This design was run with modified .lib files in place of the original ASAP7 PDK's. Gate delays, capacitances and power were changed (see the excerpt below), so these are not the results of the original ASAP7. The PDK's .lef, .gds and wire RC files are unchanged.

$ cat src/rtl/cpu_pkg.sv
// Shared CPU datapath definitions.
// Lane count and lane-index types for the result demultiplexer.
package cpu_pkg;

    localparam int DEMUX_LANES = 4;

    typedef logic [1:0] lane_sel_t;

    typedef enum lane_sel_t {
        LANE0 = 2'd0,
        LANE1 = 2'd1,
        LANE2 = 2'd2,
        LANE3 = 2'd3
    } lane_e;

endpackage

$ cat src/rtl/demux_lane.sv
// One-entry holding register with valid flag for a single demux lane.
// The data register only changes on load, so stale data stays visible.
module demux_lane #(
    parameter int WIDTH = 8
) (
    input  logic             clk,
    input  logic             rst,
    input  logic             load,
    input  logic [WIDTH-1:0] din,
    input  logic             out_ready,
    output logic             valid,
    output logic [WIDTH-1:0] data,
    output logic             free
);

    assign free = ~valid | out_ready;

    always_ff @(posedge clk or negedge rst) begin
        if (!rst) begin
            valid <= 1'b0;
            data  <= '0;
        end else if (load) begin
            valid <= 1'b1;
            data  <= din;
        end else if (out_ready) begin
            valid <= 1'b0;
        end
    end

endmodule

$ cat src/rtl/demux4_registered.sv
// Registered 1-to-4 demux with per-lane valid/ready handshakes.
// Optional broadcast to all lanes under DEMUX4_BCAST_EN.
module demux4_registered
    import cpu_pkg::*;
#(
    parameter int WIDTH = 8
) (
    input  logic                   clk,
    input  logic                   rst,
    input  logic                   in_valid,
    output logic                   in_ready,
    input  logic [1:0]             sel,
    input  logic [WIDTH-1:0]       din,
`ifdef DEMUX4_BCAST_EN
    input  logic                   bcast,
`endif
    output logic [DEMUX_LANES-1:0] out_valid,
    input  logic [DEMUX_LANES-1:0] out_ready,
    output logic [WIDTH-1:0]       out0,
    output logic [WIDTH-1:0]       out1,
    output logic [WIDTH-1:0]       out2,
    output logic [WIDTH-1:0]       out3
);

    logic [DEMUX_LANES-1:0] free;
    logic [DEMUX_LANES-1:0] sel_oh;
    logic [DEMUX_LANES-1:0] load;
    logic [WIDTH-1:0]       lane_data [DEMUX_LANES];
    logic                   accept;

    always_comb begin
        sel_oh = '0;
        unique case (lane_sel_t'(sel))
            LANE0: sel_oh = 4'b0001;
            LANE1: sel_oh = 4'b0010;
            LANE2: sel_oh = 4'b0100;
            LANE3: sel_oh = 4'b1000;
            default: sel_oh = '0;
        endcase
    end

`ifdef DEMUX4_BCAST_EN
    // Broadcast needs every lane free; sel is ignored.
    assign in_ready = bcast ? &free : |(free & sel_oh);
    assign accept   = in_valid & in_ready;
    assign load     = accept ? (bcast ? '1 : sel_oh) : '0;
`else
    assign in_ready = |(free & sel_oh);
    assign accept   = in_valid & in_ready;
    assign load     = accept ? sel_oh : '0;
`endif

    for (genvar i = 0; i < DEMUX_LANES; i++) begin : g_lane
        demux_lane #(
            .WIDTH(WIDTH)
        ) u_lane (
            .clk      (clk),
            .rst      (rst),
            .load     (load[i]),
            .din      (din),
            .out_ready(out_ready[i]),
            .valid    (out_valid[i]),
            .data     (lane_data[i]),
            .free     (free[i])
        );
    end

    assign out0 = lane_data[0];
    assign out1 = lane_data[1];
    assign out2 = lane_data[2];
    assign out3 = lane_data[3];

endmodule

$ cat config.mk
export PLATFORM = asap7
export DESIGN_NAME = demux4_registered
export DESIGN_NICKNAME = d
export VERILOG_FILES = /design/src/rtl/cpu_pkg.sv /design/src/rtl/demux_lane.sv /design/src/rtl/demux4_registered.sv
export SDC_FILE = /design/constraint.sdc
export NUM_CORES = 1
export LEC_CHECK = 0
export BC_NLDM_LIB_FILES = /design/modified/asap7sc7p5t_AO_RVT_FF_nldm_211120.lib /design/modified/asap7sc7p5t_INVBUF_RVT_FF_nldm_220122.lib /design/modified/asap7sc7p5t_OA_RVT_FF_nldm_211120.lib /design/modified/asap7sc7p5t_SIMPLE_RVT_FF_nldm_211120.lib /design/modified/asap7sc7p5t_SEQ_RVT_FF_nldm_220123.lib
export BUFFER_PORTS_ARGS = -buffer_cell BUFx2_ASAP7_75t_R
export CELL_PAD_IN_SITES_DETAIL_PLACEMENT = 1
export CELL_PAD_IN_SITES_GLOBAL_PLACEMENT = 2
export CORE_ASPECT_RATIO = 1.75
export CORE_UTILIZATION = 25
export CORNER = BC
export DETAILED_ROUTE_END_ITERATION = 8
export MAX_ROUTING_LAYER = M5
export PLACE_DENSITY = 0.64
export SLEW_MARGIN = 0
export SYNTH_ARGS = -nofsm -noshare
export SYNTH_HDL_FRONTEND = slang
export SYNTH_SLANG_ARGS = --single-unit
$ cat constraint.sdc
# times in ps, capacitances in fF
create_clock -name clk -period 670 [get_ports clk]
set_input_delay 33.5 -clock clk [delete_from_list [all_inputs] [get_ports clk]]
set_output_delay 33.5 -clock clk [all_outputs]
set_load 5 [all_outputs]
$ cat asap7_excerpts/config.mk
# Excerpt of asap7/config.mk
# The design's config.mk overrides what is set with ?=.
export DONT_USE_CELLS          = *x1p*_ASAP7* *xp*_ASAP7*
export DONT_USE_CELLS          += SDF* ICG*
export PLACE_DENSITY ?= 0.60
export MIN_ROUTING_LAYER       ?= M2
export MIN_CLK_ROUTING_LAYER   ?= M4
export MAX_ROUTING_LAYER       ?= M7
$ cat asap7_excerpts/tech.lef
# Excerpt of asap7/lef/asap7_tech_1x_201209.lef
LAYER M1
  TYPE ROUTING ;
  DIRECTION VERTICAL ;
  PITCH 0.036 ;
  WIDTH 0.018 ;
END M1
LAYER M2
  TYPE ROUTING ;
  DIRECTION HORIZONTAL ;
  WIDTH 0.018 ;
  PITCH 0.045 0.036 ;
END M2
LAYER M3
  TYPE ROUTING ;
  DIRECTION VERTICAL ;
  PITCH 0.036 ;
  WIDTH 0.018 ;
END M3
LAYER M4
  TYPE ROUTING ;
  DIRECTION HORIZONTAL ;
  PITCH 0.048 ;
  WIDTH 0.024 ;
END M4
LAYER M5
  TYPE ROUTING ;
  DIRECTION VERTICAL ;
  PITCH 0.048 ;
  WIDTH 0.024 ;
END M5
LAYER M6
  TYPE ROUTING ;
  DIRECTION HORIZONTAL ;
  PITCH 0.064 ;
  WIDTH 0.032 ;
END M6
LAYER M7
  TYPE ROUTING ;
  DIRECTION VERTICAL ;
  PITCH 0.064 ;
  WIDTH 0.032 ;
  TYPE ROUTING ;
  DIRECTION VERTICAL ;
END M7
# Excerpt of asap7/lef/asap7sc7p5t_28_R_1x_220121a.lef
SITE asap7sc7p5t
  CLASS CORE ;
  SIZE 0.054 BY 0.270 ;
END asap7sc7p5t
$ cat asap7_excerpts/setRC.tcl
# Excerpt of asap7/setRC.tcl
# Resistance in kohm and capacitance in fF, per um of wire. Final timing uses extracted values instead.
set_layer_rc -layer M2 -resistance 4.62311E-02 -capacitance 1.84542E-01
set_layer_rc -layer M3 -resistance 3.63251E-02 -capacitance 1.53955E-01
set_layer_rc -layer M4 -resistance 2.03083E-02 -capacitance 1.89434E-01
set_layer_rc -layer M5 -resistance 1.93005E-02 -capacitance 1.71593E-01
set_layer_rc -layer M6 -resistance 1.18619E-02 -capacitance 1.76146E-01
set_layer_rc -layer M7 -resistance 1.25311E-02 -capacitance 1.47030E-01
set_wire_rc -signal -resistance 3.23151E-02 -capacitance 1.73323E-01
set_wire_rc -clock -resistance 5.13971E-02 -capacitance 1.44549E-01
$ cat asap7_excerpts/modified/cells.lib
/* Modified .lib (not the original ASAP7 values) */
/* An excerpt, not the whole library; the values are the modified ones that the flow read. Cells:
   for some kinds of gate, the type with the most instances after synthesis (run 1). It also covers
   part of the worst setup path after synthesis (run 1). Some of that path's arcs have their delay
   table, with only the index points near the path's slews and loads. The other tables are samples,
   cut to their first index points. All files have the units and conditions of the first. Other
   cells, attributes and tables are omitted. */
/* /design/modified/asap7sc7p5t_AO_RVT_FF_nldm_211120.lib (modified) */
library (asap7sc7p5t_AO_RVT_FF_nldm_211120) {
  delay_model : table_lookup;
  capacitive_load_unit (1,ff);
  leakage_power_unit : "1pW";
  time_unit : "1ps";
  voltage_unit : "1V";
  nom_voltage : 0.77;
  lu_table_template (delay_template_7x7_x1) {
    variable_1 : input_net_transition;
    variable_2 : total_output_net_capacitance;
  }
  power_lut_template (power_template_7x7_x1) {
    variable_1 : input_transition_time;
    variable_2 : total_output_net_capacitance;
  }
  cell (AO21x1_ASAP7_75t_R) {
    area : 0.08748;
    leakage_power () {
      value : 92.6771;
    }
    pin (Y) {
      direction : output;
      function : "(A1 * A2) + (B)";
      timing () {
        related_pin : "A2";
        timing_sense : positive_unate;
        timing_type : combinational;
        cell_fall (delay_template_7x7_x1) {
          index_1 ("10, 20, 40");
          index_2 ("0.72, 1.44, 2.88, 5.76, 11.52");
          values ( \
            "30.0875, 34.4553, 42.055, 56.0087, 83.0561", \
            "35.3316, 39.7607, 47.4252, 61.3832, 88.4726", \
            "42.764, 47.3201, 55.062, 69.3252, 96.5562" \
          );
        }
      }
      internal_power () {
        related_pin : "B";
        when : "(!A1 * !A2)";
        rise_power (power_template_7x7_x1) {
          index_1 ("5, 10");
          index_2 ("0.72, 1.44, 2.88");
          values ( \
            "0.133282, 0.139553, 0.14499", \
            "0.126883, 0.132042, 0.13767" \
          );
        }
      }
    }
    pin (A1) {
      direction : input;
      capacitance : 0.527007;
    }
    pin (A2) {
      direction : input;
      capacitance : 0.539047;
    }
    pin (B) {
      direction : input;
      capacitance : 0.539294;
    }
  }
}
/* /design/modified/asap7sc7p5t_INVBUF_RVT_FF_nldm_220122.lib (modified) */
library (asap7sc7p5t_INVBUF_RVT_FF_nldm_211120) {
  lu_table_template (delay_template_7x7_x1) {
    variable_1 : input_net_transition;
    variable_2 : total_output_net_capacitance;
  }
  power_lut_template (power_template_7x7_x1) {
    variable_1 : input_transition_time;
    variable_2 : total_output_net_capacitance;
  }
  cell (BUFx2_ASAP7_75t_R) {
    area : 0.0729;
    leakage_power () {
      value : 103.505;
    }
    pin (Y) {
      direction : output;
      function : "A";
      timing () {
        related_pin : "A";
        timing_sense : positive_unate;
        timing_type : combinational;
        cell_fall (delay_template_7x7_x1) {
          index_1 ("5, 10, 20");
          index_2 ("2.88, 5.76");
          values ( \
            "31.0549, 38.6478", \
            "34.3177, 41.8523", \
            "40.555, 48.0949" \
          );
        }
      }
    }
    pin (A) {
      direction : input;
      capacitance : 0.54819;
    }
  }
  cell (INVx1_ASAP7_75t_R) {
    area : 0.04374;
    leakage_power () {
      value : 40.7702;
    }
    pin (Y) {
      direction : output;
      function : "!A";
      timing () {
        related_pin : "A";
        timing_sense : negative_unate;
        timing_type : combinational;
        cell_rise (delay_template_7x7_x1) {
          index_1 ("5, 10");
          index_2 ("0.72, 1.44");
          values ( \
            "8.08245, 11.1557", \
            "10.3825, 13.7727" \
          );
        }
      }
      internal_power () {
        related_pin : "A";
        rise_power (power_template_7x7_x1) {
          index_1 ("5, 10");
          index_2 ("0.72, 1.44");
          values ( \
            "0.167042, 0.172038", \
            "0.160833, 0.163839" \
          );
        }
      }
    }
    pin (A) {
      direction : input;
      capacitance : 0.717902;
    }
  }
}
/* /design/modified/asap7sc7p5t_OA_RVT_FF_nldm_211120.lib (modified) */
library (asap7sc7p5t_OA_RVT_FF_nldm_211120) {
  lu_table_template (delay_template_7x7_x1) {
    variable_1 : input_net_transition;
    variable_2 : total_output_net_capacitance;
  }
  cell (OA211x2_ASAP7_75t_R) {
    area : 0.11664;
    leakage_power () {
      value : 131.844;
    }
    pin (Y) {
      direction : output;
      function : "(A1 * B * C) + (A2 * B * C)";
      timing () {
        related_pin : "A1";
        timing_sense : positive_unate;
        timing_type : combinational;
        cell_rise (delay_template_7x7_x1) {
          index_1 ("5, 10, 20");
          index_2 ("1.44, 2.88, 5.76");
          values ( \
            "28.0706, 32.2531, 39.161", \
            "30.1291, 34.1729, 41.114", \
            "34.0925, 38.2345, 45.1495" \
          );
        }
      }
    }
    pin (A1) {
      direction : input;
      capacitance : 0.432933;
    }
    pin (A2) {
      direction : input;
      capacitance : 0.456335;
    }
    pin (B) {
      direction : input;
      capacitance : 0.349614;
    }
    pin (C) {
      direction : input;
      capacitance : 0.357809;
    }
  }
}
/* /design/modified/asap7sc7p5t_SIMPLE_RVT_FF_nldm_211120.lib (modified) */
library (asap7sc7p5t_SIMPLE_RVT_FF_nldm_250407) {
  lu_table_template (delay_template_7x7) {
    variable_1 : input_net_transition;
    variable_2 : total_output_net_capacitance;
  }
  cell (AND5x1_ASAP7_75t_R) {
    area : 0.11664;
    cell_leakage_power : 52.9137;
    leakage_power () {
      value : 52.9137;
    }
    pin (Y) {
      direction : output;
      function : "(A * B * C * D * E)";
      timing () {
        related_pin : "A";
        timing_sense : positive_unate;
        timing_type : combinational;
        cell_rise (delay_template_7x7) {
          index_1 ("5, 10");
          index_2 ("5.76, 11.52, 23.04");
          values ( \
            "52.6173, 74.2862, 115.732", \
            "54.1836, 75.8371, 117.302" \
          );
        }
      }
    }
    pin (A) {
      direction : input;
      capacitance : 0.452625;
    }
    pin (B) {
      direction : input;
      capacitance : 0.416831;
    }
    pin (C) {
      direction : input;
      capacitance : 0.415701;
    }
    pin (D) {
      direction : input;
      capacitance : 0.415443;
    }
    pin (E) {
      direction : input;
      capacitance : 0.448324;
    }
  }
  cell (NAND2x1_ASAP7_75t_R) {
    area : 0.08748;
    cell_leakage_power : 92.739;
    leakage_power () {
      value : 92.739;
    }
    pin (Y) {
      direction : output;
      function : "(!A) + (!B)";
      timing () {
        related_pin : "A";
        timing_sense : negative_unate;
        timing_type : combinational;
        cell_rise (delay_template_7x7) {
          index_1 ("5, 10, 20");
          index_2 ("0.72, 1.44");
          values ( \
            "8.29779, 10.4402", \
            "10.0516, 12.2068", \
            "13.1549, 15.7193" \
          );
        }
      }
    }
    pin (A) {
      direction : input;
      capacitance : 0.906343;
    }
    pin (B) {
      direction : input;
      capacitance : 0.907662;
    }
  }
  cell (NOR2x1_ASAP7_75t_R) {
    area : 0.08748;
    cell_leakage_power : 31.1936;
    leakage_power () {
      value : 31.1936;
    }
    pin (Y) {
      direction : output;
      function : "(!A * !B)";
      timing () {
        related_pin : "A";
        timing_sense : negative_unate;
        timing_type : combinational;
        cell_rise (delay_template_7x7) {
          index_1 ("5, 10, 20");
          index_2 ("0.72, 1.44, 2.88");
          values ( \
            "7.34494, 9.38989, 13.3896", \
            "8.66425, 10.7745, 14.7941", \
            "10.3639, 12.8799, 17.3464" \
          );
        }
      }
    }
    pin (A) {
      direction : input;
      capacitance : 0.904235;
    }
    pin (B) {
      direction : input;
      capacitance : 0.916478;
    }
  }
  cell (OR2x2_ASAP7_75t_R) {
    area : 0.08748;
    cell_leakage_power : 122.819;
    leakage_power () {
      value : 122.819;
    }
    pin (Y) {
      direction : output;
      function : "(A) + (B)";
      timing () {
        related_pin : "A";
        timing_sense : positive_unate;
        timing_type : combinational;
        cell_fall (delay_template_7x7) {
          index_1 ("20, 40");
          index_2 ("1.44, 2.88");
          values ( \
            "22.8467, 25.6467", \
            "26.7682, 29.6614" \
          );
        }
      }
    }
    pin (A) {
      direction : input;
      capacitance : 0.493742;
    }
    pin (B) {
      direction : input;
      capacitance : 0.491956;
    }
  }
  cell (TIEHIx1_ASAP7_75t_R) {
    area : 0.04374;
    cell_leakage_power : 0.838901;
    leakage_power () {
      value : 0.838901;
    }
    pin (H) {
      direction : output;
      function : "1";
    }
  }
}
/* /design/modified/asap7sc7p5t_SEQ_RVT_FF_nldm_220123.lib (modified) */
library (asap7sc7p5t_SEQ_RVT_FF_nldm_220123) {
  lu_table_template (delay_template_7x7) {
    variable_1 : input_net_transition;
    variable_2 : total_output_net_capacitance;
  }
  power_lut_template (passive_power_template_7x1) {
    variable_1 : input_transition_time;
  }
  cell (DFFASRHQNx1_ASAP7_75t_R) {
    area : 0.37908;
    leakage_power () {
      value : 112.496;
    }
    pin (QN) {
      direction : output;
      function : "IQN";
      timing () {
        related_pin : "CLK";
        timing_sense : non_unate;
        timing_type : rising_edge;
        cell_fall (delay_template_7x7) {
          index_1 ("5, 10");
          index_2 ("0.72, 1.44, 2.88, 5.76");
          values ( \
            "58.0706, 64.3007, 74.343, 89.6599", \
            "60.5068, 66.7449, 76.7883, 92.1006" \
          );
        }
      }
    }
    pin (CLK) {
      direction : input;
      capacitance : 0.488057;
      internal_power () {
        when : "(!D * !RESETN * !SETN * !QN)";
        rise_power (passive_power_template_7x1) {
          index_1 ("5, 10");
          values ( \
            "0.324465, 0.31977" \
          );
        }
      }
    }
    pin (D) {
      direction : input;
      capacitance : 0.604726;
    }
    pin (RESETN) {
      direction : input;
      capacitance : 0.778822;
    }
    pin (SETN) {
      direction : input;
      capacitance : 1.12953;
    }
    ff (IQN,IQNN) {
      clear : "!SETN";
      clocked_on : "CLK";
      next_state : "!D";
      preset : "!RESETN";
    }
  }
}
# results with the modified .lib
; ---- After elaboration in Yosys (flattened, before gate mapping)
; Cells that the tools add are included.
[classes]
n_bitwise = 10
muxes = 10
n_eq_ne = 3
n_reduce_logical = 6
[op_table]
columns = operator, count
row1 = one-hot mux 4 bit (4 select lines), 1
row2 = 2-to-1 mux 1 bit, 8
row3 = nonzero test 2 bit, 4
row4 = AND 4 bit, 1
row5 = == test 2 bit (second input constant), 2
row6 = 2-to-1 mux 4 bit, 1
row7 = inverter 1 bit, 4
row8 = bitwise OR 1 bit, 4
row9 = OR reduction 4 bit, 1
row10 = == test 2 x 1 -> 1 bit (second input constant), 1
row11 = zero test 2 bit, 1
row12 = AND 1 bit, 1
[word_totals]
elab_cells = 37
out_inout_bits = 37
inputBits = 17
regBits = 36

; ---- Depth between registers and ports, before layout
; Gate-level depths: netlist (run 1).
[depth]
depth_word = 7
mapped_depth = 5
ltp_nobuf = 3

; ---- Modules after synthesis
; From an unflattened synthesis (run 1), not the netlist that was laid out.
[hier_totals]
hier_cells = 169
hier_area_um2 = 23.955
[modules_own_cells]
columns = module, seq_area_each_um2, cells_each, instances, area_per_inst_um2
row1 = demux_lane, 3.412, 39, 4, 5.686
row2 = demux4_registered, 0.000, 13, 1, 1.210

; ---- Least setup slack after synthesis (run 1)
; OpenSTA, ideal clock, no wires.
[synth_timing]
path_kind = reg-to-output
start = register g_lane[2].u_lane.valid
end = output port in_ready
t_required_ps = 636.5
slack_ps = 415.0
stages_incl_launch_ff = 5
path_buffers = 1
arrival_ps = 221.5
cell_sequence = DFFASRHQNx1 -> OR2x2 -> BUFx2 -> AO21x1 -> AO21x1
[synth_via]
elab_chain_len = 4
[synth_lines]
columns = element, line_no
row1 = start: declaration, demux_lane.sv:11  ; output logic valid,
row2 = start signal: assignment, demux_lane.sv:20  ; valid <= 1'b0;
row3 = start signal: assignment, demux_lane.sv:23  ; valid <= 1'b1;
row4 = start signal: assignment, demux_lane.sv:26  ; valid <= 1'b0;
row5 = inverter 1 bit, demux_lane.sv:16  ; assign free = ~valid | out_ready;
row6 = bitwise OR 1 bit, demux_lane.sv:16
row7 = AND 4 bit, demux4_registered.sv:48  ; assign in_ready = |(free & sel_oh);
row8 = OR reduction 4 bit, demux4_registered.sv:48
row9 = end: declaration, demux4_registered.sv:11  ; output logic in_ready,
; No other way between the ends.

; ---- Worst setup path after layout (run 1)
; Ends and elaborated chain as after synthesis.

; ---- Cells and area after synthesis (run 1), for the excerpt's cell types
[synth_cells_by_type]
columns = cell, count, area_um2
row1 = INVx1, 41, 1.793
row2 = DFFASRHQNx1, 36, 13.647
row3 = AO21x1, 23, 2.012
row4 = AND5x1, 8, 0.933
row5 = BUFx2, 7, 0.510
row6 = OR2x2, 4, 0.350
row7 = OA211x2, 2, 0.233
row8 = NAND2x1, 2, 0.175
row9 = NOR2x1, 2, 0.175
row10 = TIEHIx1, 1, 0.044
row11 = other types (13), 51, 5.672
row12 = all cells, 177, 25.544

; ---- Worst setup path after synthesis (run 1), arc by arc
; OpenSTA, ideal clock, no wires.
[synth_path_start]
path_kind = reg-to-output
launch_clk_at_ps = 0.0
[synth_arcs]
columns = cell, arc, edge_in_out, input_transition_ps, fanout, load_cap_fF, cell_delay_ps
row1 = DFFASRHQNx1, CLK -> QN, rise -> fall, 0.0, 3, 2.12, 66.6
row2 = OR2x2, A -> Y, fall -> fall, 36.1, 1, 0.55, 24.2
row3 = BUFx2, A -> Y, fall -> fall, 7.4, 10, 4.92, 38.0
row4 = AO21x1, A2 -> Y, fall -> fall, 30.4, 1, 0.54, 38.1
row5 = AO21x1, A2 -> Y, fall -> fall, 14.4, 1, 5.00, 54.7
[synth_path_end]
arrival_ps = 221.5
t_required_ps = 636.5
slack_ps = 415.0

# results with the modified .lib
==> results of run 1 <==
-- where the power goes --
| part | internal (mW) | leakage, nW | switching (mW) |
|---|---|---|---|
| registers | 0.0817 | 2.41 | 0.00833 |
| logic | 0.0299 | 9.71 | 0.0505 |
| clock network | 0.0126 | 0.453 | 0.0238 |
| total | 0.124 | 12.6 | 0.0826 |
-- metal layers --
layer / up-vias / routed length (um) / track usage [%] / share of wire, %
M1: 727 / - / - / -
M7: - / 0 / - / 0
M4: 32 / 30 / 1.65 / 4.9
M5: 0 / 33 / 2.45 / 5.4
M3: 84 / 316 / 11.4 / 52
M6: 0 / 0 / - / 0
M2: 1054 / 232 / 10.5 / 38
-- how the worst min path moves through the flow --
stage                     cells past startpoint    startpoint                       end
final                                         4  out_ready[0]    g_lane[0].u_lane.valid
after global routing                          4  out_ready[0]    g_lane[0].u_lane.valid
after CTS                                     4  out_ready[0]    g_lane[0].u_lane.valid
after detailed placement                      3  out_ready[2]    g_lane[2].u_lane.valid
after global placement                        3  out_ready[2]    g_lane[2].u_lane.valid
after floorplan                               0           rst  g_lane[0].u_lane.data[0]
-- metrics by stage --
| stage | util, % | hold WS, ps | power, mW | instance area, um^2 | cells |
|---|---|---|---|---|---|
| CTS | 33.7 | 2.58 | 0.210 | 34.0 | 368 |
| detailed placement | 32.2 | 72.4 | 0.173 | 32.5 | 349 |
| global placement | 32.2 | 71.3 | 0.172 | 32.5 | 349 |
| global route | 33.7 | 2.91 | 0.215 | 34.0 | 368 |
| finish | 33.7 | 4.94 | 0.207 | 34.0 | 368 |
| floorplan | - | 6.62 | 0.152 | 27.1 | 212 |
-- layout by cell type (no fill, tap or decap) --
| cell | netlist | final |
|---|---|---|
| AND2x4 | 2 | 2 |
| AO21x1 | 23 | 23 |
| OR4x1 | 1 | 1 |
| NAND2x1 | 2 | 2 |
| AND3x1 | 1 | 1 |
| DFFASRHQNx1 | 36 | 36 |
| AND5x1 | 8 | 8 |
| OR2x2 | 4 | 4 |
| AO21x2 | 13 | 13 |
| AND4x1 | 8 | 8 |
| OR3x1 | 1 | 1 |
| OA211x2 | 2 | 2 |
| BUFx4 | 1 | 5 |
| NOR2x1 | 2 | 2 |
| TIEHIx1 | 1 | 36 |
| AOI21x1 | 16 | 16 |
| INVx1 | 41 | 41 |
| BUFx2 | 7 | 67 |
| NAND3x1 | 1 | 1 |
| OA21x2 | 1 | 1 |
-- registers in the layout (all words and copies together), names as in the netlist --
register	count
g_lane.u_lane.data	32
g_lane.u_lane.valid	4
-- worst reg2reg max path: stages, from the launching register on --
cell	delay [ps]
DFFASRHQNx1	78
OA211x2	58
AND2x4	35
AO21x2	38
-- cells by family after synthesis --
| family | Yosys count |
|---|---|
| AOI/OAI and AO/OA | 55 |
| other | 1 |
| DFF | 36 |
| and+or+nand+nor | 30 |
| buffers and inverters | 55 |
-- repair_timing --
item,CTS,global route
hold endpoints to repair,58,0
endpoints found under the setup margin,0,0
gates resized for setup,0,0
hold buffers,14,0
-- final cells by class --
| cell class | count | area (um^2) | area share [%] |
|---|---|---|---|
| well taps | 98 | 2.86 | 8.41 |
| flip-flops and latches | 36 | 13.6 | 40.2 |
| clock buffers | 5 | 0.510 | 1.50 |
| multi-input cells | 85 | 8.72 | 25.7 |
| inverters | 41 | 1.79 | 5.28 |
| repair buffers | 67 | 4.88 | 14.4 |
| tie cells | 36 | 1.57 | 4.63 |
==> results by group, run 1 <==
Outcome
  • Outcome: finished, final reports clean

Drt
  • Pre-antenna DRT Iters: 2
  • 1st-iter DRT viols: 2
  • Vias per std cell: 5.15
  • Wire per inst: 1.67 um
  • Via Count: 1,897
  • Final wirelength: 613 um
  • Antenna viol nets, final: 0
  • # DRC: 0

Floorplan
  • Initial core utilization: 25.4%
  • Die area: 148 um^2
  • I/O pins: 54
  • Die W: 9.64 um
  • Core Box Area: 101 um^2
  • Row cnt: 49
  • Chip height: 15.4 um

Worst setup path
  • Worst Path Max Fanout: 10
  • Reg2Reg Capture Point: g_lane[1].u_lane.data[6]
  • CP Launch Type: flip-flop
  • Critical path data required time: 637 ps
  • Worst Setup SP: g_lane[2].u_lane.valid
  • Crit path max-delay family: flip-flops
  • R2R Setup Slk: 444 ps
  • Crit path DAT: 317 ps
  • Most used cell, CP: AO21x1
  • CP max stage cell: DFFASRHQNx1
  • R2R Path Start: g_lane[1].u_lane.valid
  • Critical path class: flip-flop to primary output
  • Crit. path cell count: 4
  • CP Capture Type: primary output
  • R2r worst-path depth: 3
  • Worst-path cell chain: OR2x2 -> AO21x1 -> AO21x1 -> BUFx2
  • Setup crit end: in_ready
  • Buf+Inv Stages, Crit Path: 1
  • Crit-path max cell delay: 81 ps

Synthesis
  • Sequential share of the synthesized area: 53.4%
  • Post-synth top area share: 53.4%
  • Main flop type after synthesis: DFFASRHQNx1
  • Cell Area, Synth: 25.5 um^2
  • Ys Warns: 1
  • Main combinational cell family by area after synthesis: compound AO/OA/AOI/OAI gates
  • Distinct cells, synth: 23
  • Simple-Gate Fraction of Synth Area: 12.4%
  • Post-synthesis cell count: 177
  • Ys async rst share: 100%
  • XOR/XNOR Fraction of Synth Area: 0%
  • Library cell with the highest instance count after synthesis: INVx1
  • Synth area leader: DFFASRHQNx1
  • Adder-Cell Fraction of Synth Area: 0%
  • Avg Cell Area, Syn: 0.144 um^2
  • Synth top area cells: DFFASRHQNx1 53%, AO21x1 7.9%, AOI21x1 7.3%
  • FF+latch count, synth: 36
  • Synth top cells by count: 41 x INVx1, 36 x DFFASRHQNx1, 23 x AO21x1
  • Compound-Gate Fraction of Synth Area: 21.7%

Global route
  • Gr usage total: 6.97%
  • First-pass GRT wire length: 953 um
  • Vias in the first global route: 1,866
  • Pin count of the biggest net entering global routing: 37
  • Grt ovf: 0

Timing
  • Setup tns final: 0 ps
  • Final setup margin: 320 ps
  • Worst Max-Slew Pin Slew: 223 ps
  • Endpoints failing hold: 0
  • Max transition margin: 30.2%
  • Fin. max-slew vios: 0
  • Skew final: 0.567 ps
  • FMAX: 2860 MHz
  • Final min period: 350 ps
  • Unrepaired setup endpoints after global routing: false
  • Final setup violation count: 0
  • Period utilization: 52.2%

CTS
  • CTS Buffer Depth: 2
  • CTS tree: built
  • # clock sinks: 36
  • Clock-pin slew on the worst setup and hold paths: 29 ps
  • H-tree Lvls: 2
  • Root buf cell: BUFx4
  • Post-CTS setup buffer count: 0
  • Worst-Skew Late Latency: 84 ps
  • Cts bufs inserted: 5

Place
  • Buffers on Ports: 53
  • Post-detail-place hpwl: 472 um
  • Pre-CTS setup slack: 334 ps
  • Routability congestion estimate: 0.528

Power
  • Cell Pwr Density: 6090 nW/um^2
  • Maximum vdd drop: 1.10 mV
  • Leak: 12.6 nW

Cells and area
  • Antenna diodes: 0
  • Share of cells above drive strength 1: 34.8%
  • Filler cells: 633
  • Layout area overhead: 33.0%
  • Final Net Count: 289

Worst hold path
  • Worst Hold Class: input pin to flip-flop

Job
  • Max-Cap Viols: 0
Power figures use the tool's default switching activity.
==> run 2, diff against run 1 <==
==> constraint.sdc (replaced) <==
# times in ps, capacitances in fF
create_clock -name clk -period 340 [get_ports clk]
set_input_delay 17 -clock clk [delete_from_list [all_inputs] [get_ports clk]]
set_output_delay 17 -clock clk [all_outputs]
set_load 5 [all_outputs]
# results with the modified .lib
==> run 2 against run 1 <==
Sequential share of layout area down 1.5 points. Critical path depth unchanged. Worst setup slack worse by 310 ps. First-iteration DRC count rose to 5.5 times the previous value. Utilization up 1.3 points. Non-clock buffer count up 14. Global-route usage up 0.14 points.
==> results by group, run 2 (synthesis gave the netlist of run 1 again) <==
Outcome
  • Outcome: finished, final reports clean

Worst setup path
  • Crit-path max cell delay: 82 ps (about the same)
  • CP Capture Type: primary output
  • Crit path DAT: 308 ps (-8 ps)
  • CP max stage cell: DFFASRHQNx1
  • Worst-path cell chain: OR3x1 -> OA211x2 -> AO21x1 -> BUFx3
  • Worst Path Max Fanout: 3 (-7)
  • Critical path class: flip-flop to primary output
  • Critical path data required time: 323 ps (-313 ps)
  • CP Launch Type: flip-flop

CTS
  • Root buf cell: BUFx4
  • Worst-Skew Late Latency: 86 ps (about the same)
  • CTS Buffer Depth: 2 (unchanged)
  • CTS tree: built
  • H-tree Lvls: 2 (unchanged)
  • Clock-pin slew on the worst setup and hold paths: 31 ps (+2 ps)
  • # clock sinks: 36 (unchanged)
  • Cts bufs inserted: 5 (unchanged)

Global route
  • Vias in the first global route: 1,903 (+2.0%)
  • Grt ovf: 0 (unchanged)
  • First-pass GRT wire length: 967 um (+1.5%)
  • Pin count of the biggest net entering global routing: 37 (unchanged)
  • Gr usage total: 7.11% (+0.14 points)

Place
  • DP Area: 32.5 um^2 (+0.27%)
  • Routability congestion estimate: 0.523 (-0.83%)
  • Buffers on Ports: 53 (unchanged)
  • Post-detail-place hpwl: 468 um (-0.78%)
  • Pre-CTS setup slack: 94.6 ps (-239 ps)

Cells and area
  • Commonest non-fill, non-tap cells in the layout: 78 x BUFx2, 41 x INVx1, 36 x DFFASRHQNx1, 36 x TIEHIx1, 23 x AO21x1
  • Layout area overhead: 38.4%
  • Final instance area: 35.3 um^2 (+4.0%)
  • Max reg flops: 32 (unchanged)
  • Most common cell after layout, fill and taps aside: BUFx2
  • Reg with most FFs: g_lane.u_lane.data
  • Antenna diodes: 0 (unchanged)
  • Share of cells above drive strength 1: 38.7% (+3.9 points)
  • Biggest regs: g_lane.u_lane.data: 32 flops, g_lane.u_lane.valid: 4 flops
  • Final core occ: 35.1% (+1.3 points)
  • Final Net Count: 303 (+4.8%)

Floorplan
  • I/O pins: 54 (unchanged)
  • Chip height: 15.4 um (unchanged)
  • Core Box Area: 101 um^2 (unchanged)
  • Row cnt: 49 (unchanged)
  • Initial core utilization: 25.4% (unchanged)
  • Die area: 148 um^2 (unchanged)
  • Die W: 9.64 um (unchanged)

Power
  • Cell Pwr Density: 12,000 nW/um^2 (+98%)
  • Leak: 13.8 nW (+9.8%)
  • Maximum vdd drop: 2.21 mV (+100%)

Timing
  • Endpoints failing hold: 0 (unchanged)
  • Skew final: 4.19 ps (+3.62 ps)
  • Unrepaired setup endpoints after global routing: false
  • Max transition margin: 30.7% (+0.48 points)
  • Final setup violation count: 0 (unchanged)
  • Fin. max-slew vios: 0 (unchanged)
  • Worst Max-Slew Pin Slew: 222 ps (-1.55 ps)
  • Final setup margin: 14.9 ps (-305 ps)
  • Setup tns final: 0 ps (unchanged)
  • FMAX: 3080 MHz
  • Final min period: 325 ps
  • Period utilization: 95.6%

Worst hold path
  • Worst Hold Class: input pin to flip-flop

Drt
  • Pre-antenna DRT Iters: 2 (unchanged)
  • Vias per std cell: 5.09 (-1.2%)
  • Wire per inst: 1.62 um (-2.7%)
  • Via Count: 1,961 (+3.4%)
  • # DRC: 0 (unchanged)
  • 1st-iter DRT viols: 11 (+9)
  • Antenna viol nets, final: 0 (unchanged)
  • Final wirelength: 624 um (+1.8%)

Job
  • Max-Cap Viols: 0 (unchanged)
[run 2: cell count changes in the layout (fill, tap and decap cells not counted), sizes merged]
cell	before	now
BUF	72	89
[run 2: timing repair]
item,CTS,global route
endpoints found under the hold margin,72,0
hold buffers,24,0
setup buffers,0,3
gates resized for setup,0,1
endpoints found under the setup margin,0,1
[run 2: worst paths after layout]
path | depth (start not counted) | slack, ps | end | from
worst min register to register | 2 | 89 | g_lane[0].u_lane.data[3] | g_lane[0].u_lane.data[3]
min in group asynchronous | 3 | 15 | g_lane[0].u_lane.data[5] | rst
max in group asynchronous | 3 | 278 | g_lane[1].u_lane.data[5] | rst
worst min-delay path | 3 | 0.4 | g_lane[1].u_lane.data[3] | din[3]
worst max-delay path | 4 | 15 | in_ready | g_lane[0].u_lane.valid
worst max register to register | 4 | 109 | g_lane[2].u_lane.data[5] | g_lane[2].u_lane.valid
[run 2: per-layer routing]
layer / vias up / GRT usage, % / wire, um
M1: 758 / - / -
M2: 1087 / 11.0 / 234
M3: 84 / 11.5 / 324
M4: 32 / 1.62 / 34
M5: 0 / 2.50 / 30
M6: 0 / - / 0
M7: - / - / 0
[run 2: metrics by stage]
stage                     instances  total power [mW]  hold WS, ps
after global routing            385             0.442        0.253
after CTS                       382             0.428       0.0550
final                           385             0.425        0.373
after global placement          350             0.339         54.9
after detailed placement        350             0.340         55.1
after floorplan                 212             0.299        -9.88
[run 2: worst max-delay path: cells and delay by family (launching register included)]
kind,cells,cell delay (ps)
and+or+nand+nor,1,27
AOI/OAI and AO/OA,2,72
DFF,1,82
buffers and inverters,1,40
[run 2: final cells by class]
type | count | area [um^2]
Fill cell | 639 | 65.4
Sequential cell | 36 | 13.6
Multi-Input combinational cell | 85 | 8.72
Timing Repair Buffer | 81 | 5.98
Tap cell | 98 | 2.86
Inverter | 41 | 1.79
Tie cell | 36 | 1.57
Clock buffer | 8 | 0.773
[run 2: report_power, final]
part	internal, mW	switching (mW)
Combinational	0.0614	0.101
Sequential	0.161	0.0164
Clock	0.0351	0.0508
==> run 3, diff against run 2 <==
--- a/config.mk
+++ b/config.mk
@@ -6,7 +6,7 @@
 export NUM_CORES = 1
 export LEC_CHECK = 0
 export BC_NLDM_LIB_FILES = /design/modified/asap7sc7p5t_AO_RVT_FF_nldm_211120.lib /design/modified/asap7sc7p5t_INVBUF_RVT_FF_nldm_220122.lib /design/modified/asap7sc7p5t_OA_RVT_FF_nldm_211120.lib /design/modified/asap7sc7p5t_SIMPLE_RVT_FF_nldm_211120.lib /design/modified/asap7sc7p5t_SEQ_RVT_FF_nldm_220123.lib
-export BUFFER_PORTS_ARGS = -buffer_cell BUFx2_ASAP7_75t_R
+export BUFFER_PORTS_ARGS = -buffer_cell BUFx4_ASAP7_75t_R
 export CELL_PAD_IN_SITES_DETAIL_PLACEMENT = 1
 export CELL_PAD_IN_SITES_GLOBAL_PLACEMENT = 2
 export CORE_ASPECT_RATIO = 1.75
# results with the modified .lib
==> run 3 against run 2 <==
First-iteration DRC count grew 110%. Clock-buffer cell count is the same. Routed wire length grew 2.4%. Total power grew 3.6%. Hold slack gained 1.5 ps. Global-route usage grew 0.30 points. Die area is the same. Critical endpoint unchanged.
==> results by group, run 3 (synthesis gave the netlist of run 1 again) <==
Outcome
  • Outcome: finished, final reports clean

Place
  • Post-detail-place hpwl: 482 um (+2.9%)
  • Buffers on Ports: 53 (unchanged)
  • Routability congestion estimate: 0.512 (-2.2%)

Worst setup path
  • CP max stage cell: DFFASRHQNx1
  • Worst-path cell chain: OR3x1 -> OA211x2 -> AO21x1 -> BUFx4f
  • Crit path max-delay family: flip-flops
  • Crit-path max cell delay: 81 ps (about the same)
  • Critical path class: flip-flop to primary output
  • Critical path data required time: 323 ps (about the same)
  • Buf+Inv Stages, Crit Path: 1 (unchanged)
  • Crit path DAT: 309 ps (about the same)
  • CP Capture Type: primary output
  • CP Launch Type: flip-flop
  • Worst Path Max Fanout: 3 (unchanged)

CTS
  • # clock sinks: 36 (unchanged)
  • Worst-Skew Late Latency: 86 ps (about the same)
  • CTS Buffer Depth: 2 (unchanged)
  • H-tree Lvls: 2 (unchanged)
  • Clock-pin slew on the worst setup and hold paths: 30 ps (about the same)
  • Cts bufs inserted: 5 (unchanged)
  • Root buf cell: BUFx4
  • CTS tree: built

Floorplan
  • Core Box Area: 101 um^2 (unchanged)
  • Die area: 148 um^2 (unchanged)
  • Die W: 9.64 um (unchanged)
  • Chip height: 15.4 um (unchanged)
  • Initial core utilization: 25.4% (unchanged)
  • Row cnt: 49 (unchanged)
  • I/O pins: 54 (unchanged)

Cells and area
  • Share of cells above drive strength 1: 38.0% (-0.65 points)
  • Antenna diodes: 0 (unchanged)
  • Layout area overhead: 43.5%
  • Reg with most FFs: g_lane.u_lane.data
  • Multi-input logic area: 8.72 um^2 (unchanged)
  • Most common cell after layout, fill and taps aside: BUFx4
  • Biggest regs: g_lane.u_lane.data: 32 flops, g_lane.u_lane.valid: 4 flops
  • Max reg flops: 32 (unchanged)
  • FF/Latch Area: 13.6 um^2 (unchanged)
  • Filler cells: 628 (-1.7%)
  • Final Net Count: 300 (-0.99%)
  • Commonest non-fill, non-tap cells in the layout: 57 x BUFx4, 41 x INVx1, 36 x DFFASRHQNx1, 36 x TIEHIx1, 24 x BUFx2

Timing
  • Fin. max-slew vios: 0 (unchanged)
  • Skew final: 3.49 ps (-0.700 ps)
  • Setup tns final: 0 ps (unchanged)
  • Max transition margin: 28.4% (-2.3 points)
  • Endpoints failing hold: 0 (unchanged)
  • FMAX: 3070 MHz (-0.22%)
  • Period utilization: 95.8% (+0.22 points)
  • Final min period: 326 ps (+0.731 ps)
  • Worst Max-Slew Pin Slew: 229 ps (+7.35 ps)
  • Final setup violation count: 0 (unchanged)
  • Unrepaired setup endpoints after global routing: false

Global route
  • Vias in the first global route: 2,000 (+5.1%)
  • Grt ovf: 0 (unchanged)
  • M3 Track Usage GR: 12.3% (+0.84 points)
  • Gr usage total: 7.42% (+0.30 points)
  • Grt M2 use: 11.1% (+0.070 points)
  • GRT M4 Usage: 1.82% (+0.20 points)
  • Pin count of the biggest net entering global routing: 37 (unchanged)
  • Busiest grt layer: M3
  • First-pass GRT wire length: 1010 um (+4.8%)

Drt
  • Via Count: 1,941 (-1.0%)
  • Wire per inst: 1.67 um (+3.2%)
  • Vias per std cell: 5.08 (-0.24%)
  • # DRC: 0 (unchanged)
  • DR WL M3: 338 um (+4.3%)
  • Pre-antenna DRT Iters: 2 (unchanged)
  • M4 wire length: 41 um (+21%)
  • Final wirelength: 639 um (+2.4%)
  • 1st-iter DRT viols: 23 (+12)
  • Antenna viol nets, final: 0 (unchanged)
  • Wire length on M2: 228 um (-2.6%)

Power
  • Cell Pwr Density: 12,000 nW/um^2 (-0.13%)
  • Maximum vdd drop: 1.77 mV (-20%)
  • Tot Pwr: 0.440 mW (+3.6%)
  • Leak: 15.4 nW (+12%)

Worst hold path
  • Worst Hold Class: input pin to flip-flop

Job
  • Max-Cap Viols: 0 (unchanged)
==> run 3: layer usage <==
metal,vias to the layer above,part of all wire (%)
M1,752,-
M2,1061,36
M3,93,53
M4,35,6.4
M5,0,4.9
M6,0,0
M7,-,0
==> run 3: per-stage QoR <==
stage               setup WS, ps  hold WS (ps)  cell area [um^2]  instances  utilization, %
global route                4.10         0.407              36.7        382            36.4
global placement             106          48.3              34.1        350            33.8
detailed placement           100          48.0              34.1        350            33.8
finish                      14.2          1.83              36.7        382            36.4
floorplan                    101         -9.88              27.1        212               -
CTS                         3.62         0.577              36.6        381            36.3
==> run 3: final cells by class <==
class                           count  area share [%]
Sequential cell                    36            37.2
Tie cell                           36            4.30
Timing Repair Buffer               78            19.9
Tap cell                           98            7.80
Inverter                           41            4.89
Multi-Input combinational cell     85            23.8
Clock buffer                        8            2.11
==> run 3: where the power goes <==
part / internal [mW] / switching (mW) / leakage (nW) / total, mW
Sequential: 0.161 / 0.0161 / 2.41 / 0.177
Clock: 0.0351 / 0.0508 / 0.660 / 0.0859
Combinational: 0.0762 / 0.101 / 12.3 / 0.177
Total: 0.272 / 0.168 / 15.4 / 0.440
==> run 3: repair_timing <==
| item | CTS | global route |
|---|---|---|
| hold endpoints to repair | 72 | 0 |
| setup buffers | 1 | 1 |
| endpoints found under the setup margin | 1 | 1 |
| resized for setup | 0 | 1 |
| hold buffers | 22 | 0 |
==> run 3: path summary, 6_finish.rpt <==
path | slack, ps | cells after the start | startpoint | endpoint
setup reg to reg | 110 | 5 | g_lane[2].u_lane.valid | g_lane[2].u_lane.valid
min in group asynchronous | 24 | 3 | rst | g_lane[0].u_lane.data[1]
setup / recovery | 14 | 4 | g_lane[0].u_lane.valid | in_ready
hold reg to reg | 89 | 2 | g_lane[0].u_lane.data[3] | g_lane[0].u_lane.data[3]
max in group asynchronous | 268 | 3 | rst | g_lane[1].u_lane.data[2]
hold / removal | 2 | 4 | sel[0] | g_lane[2].u_lane.valid
==> run 3: tightest hold or removal path: cells and delay by family <==
family	cells	cell delay [ps]
buf+inv	2	60
simple gates	2	35
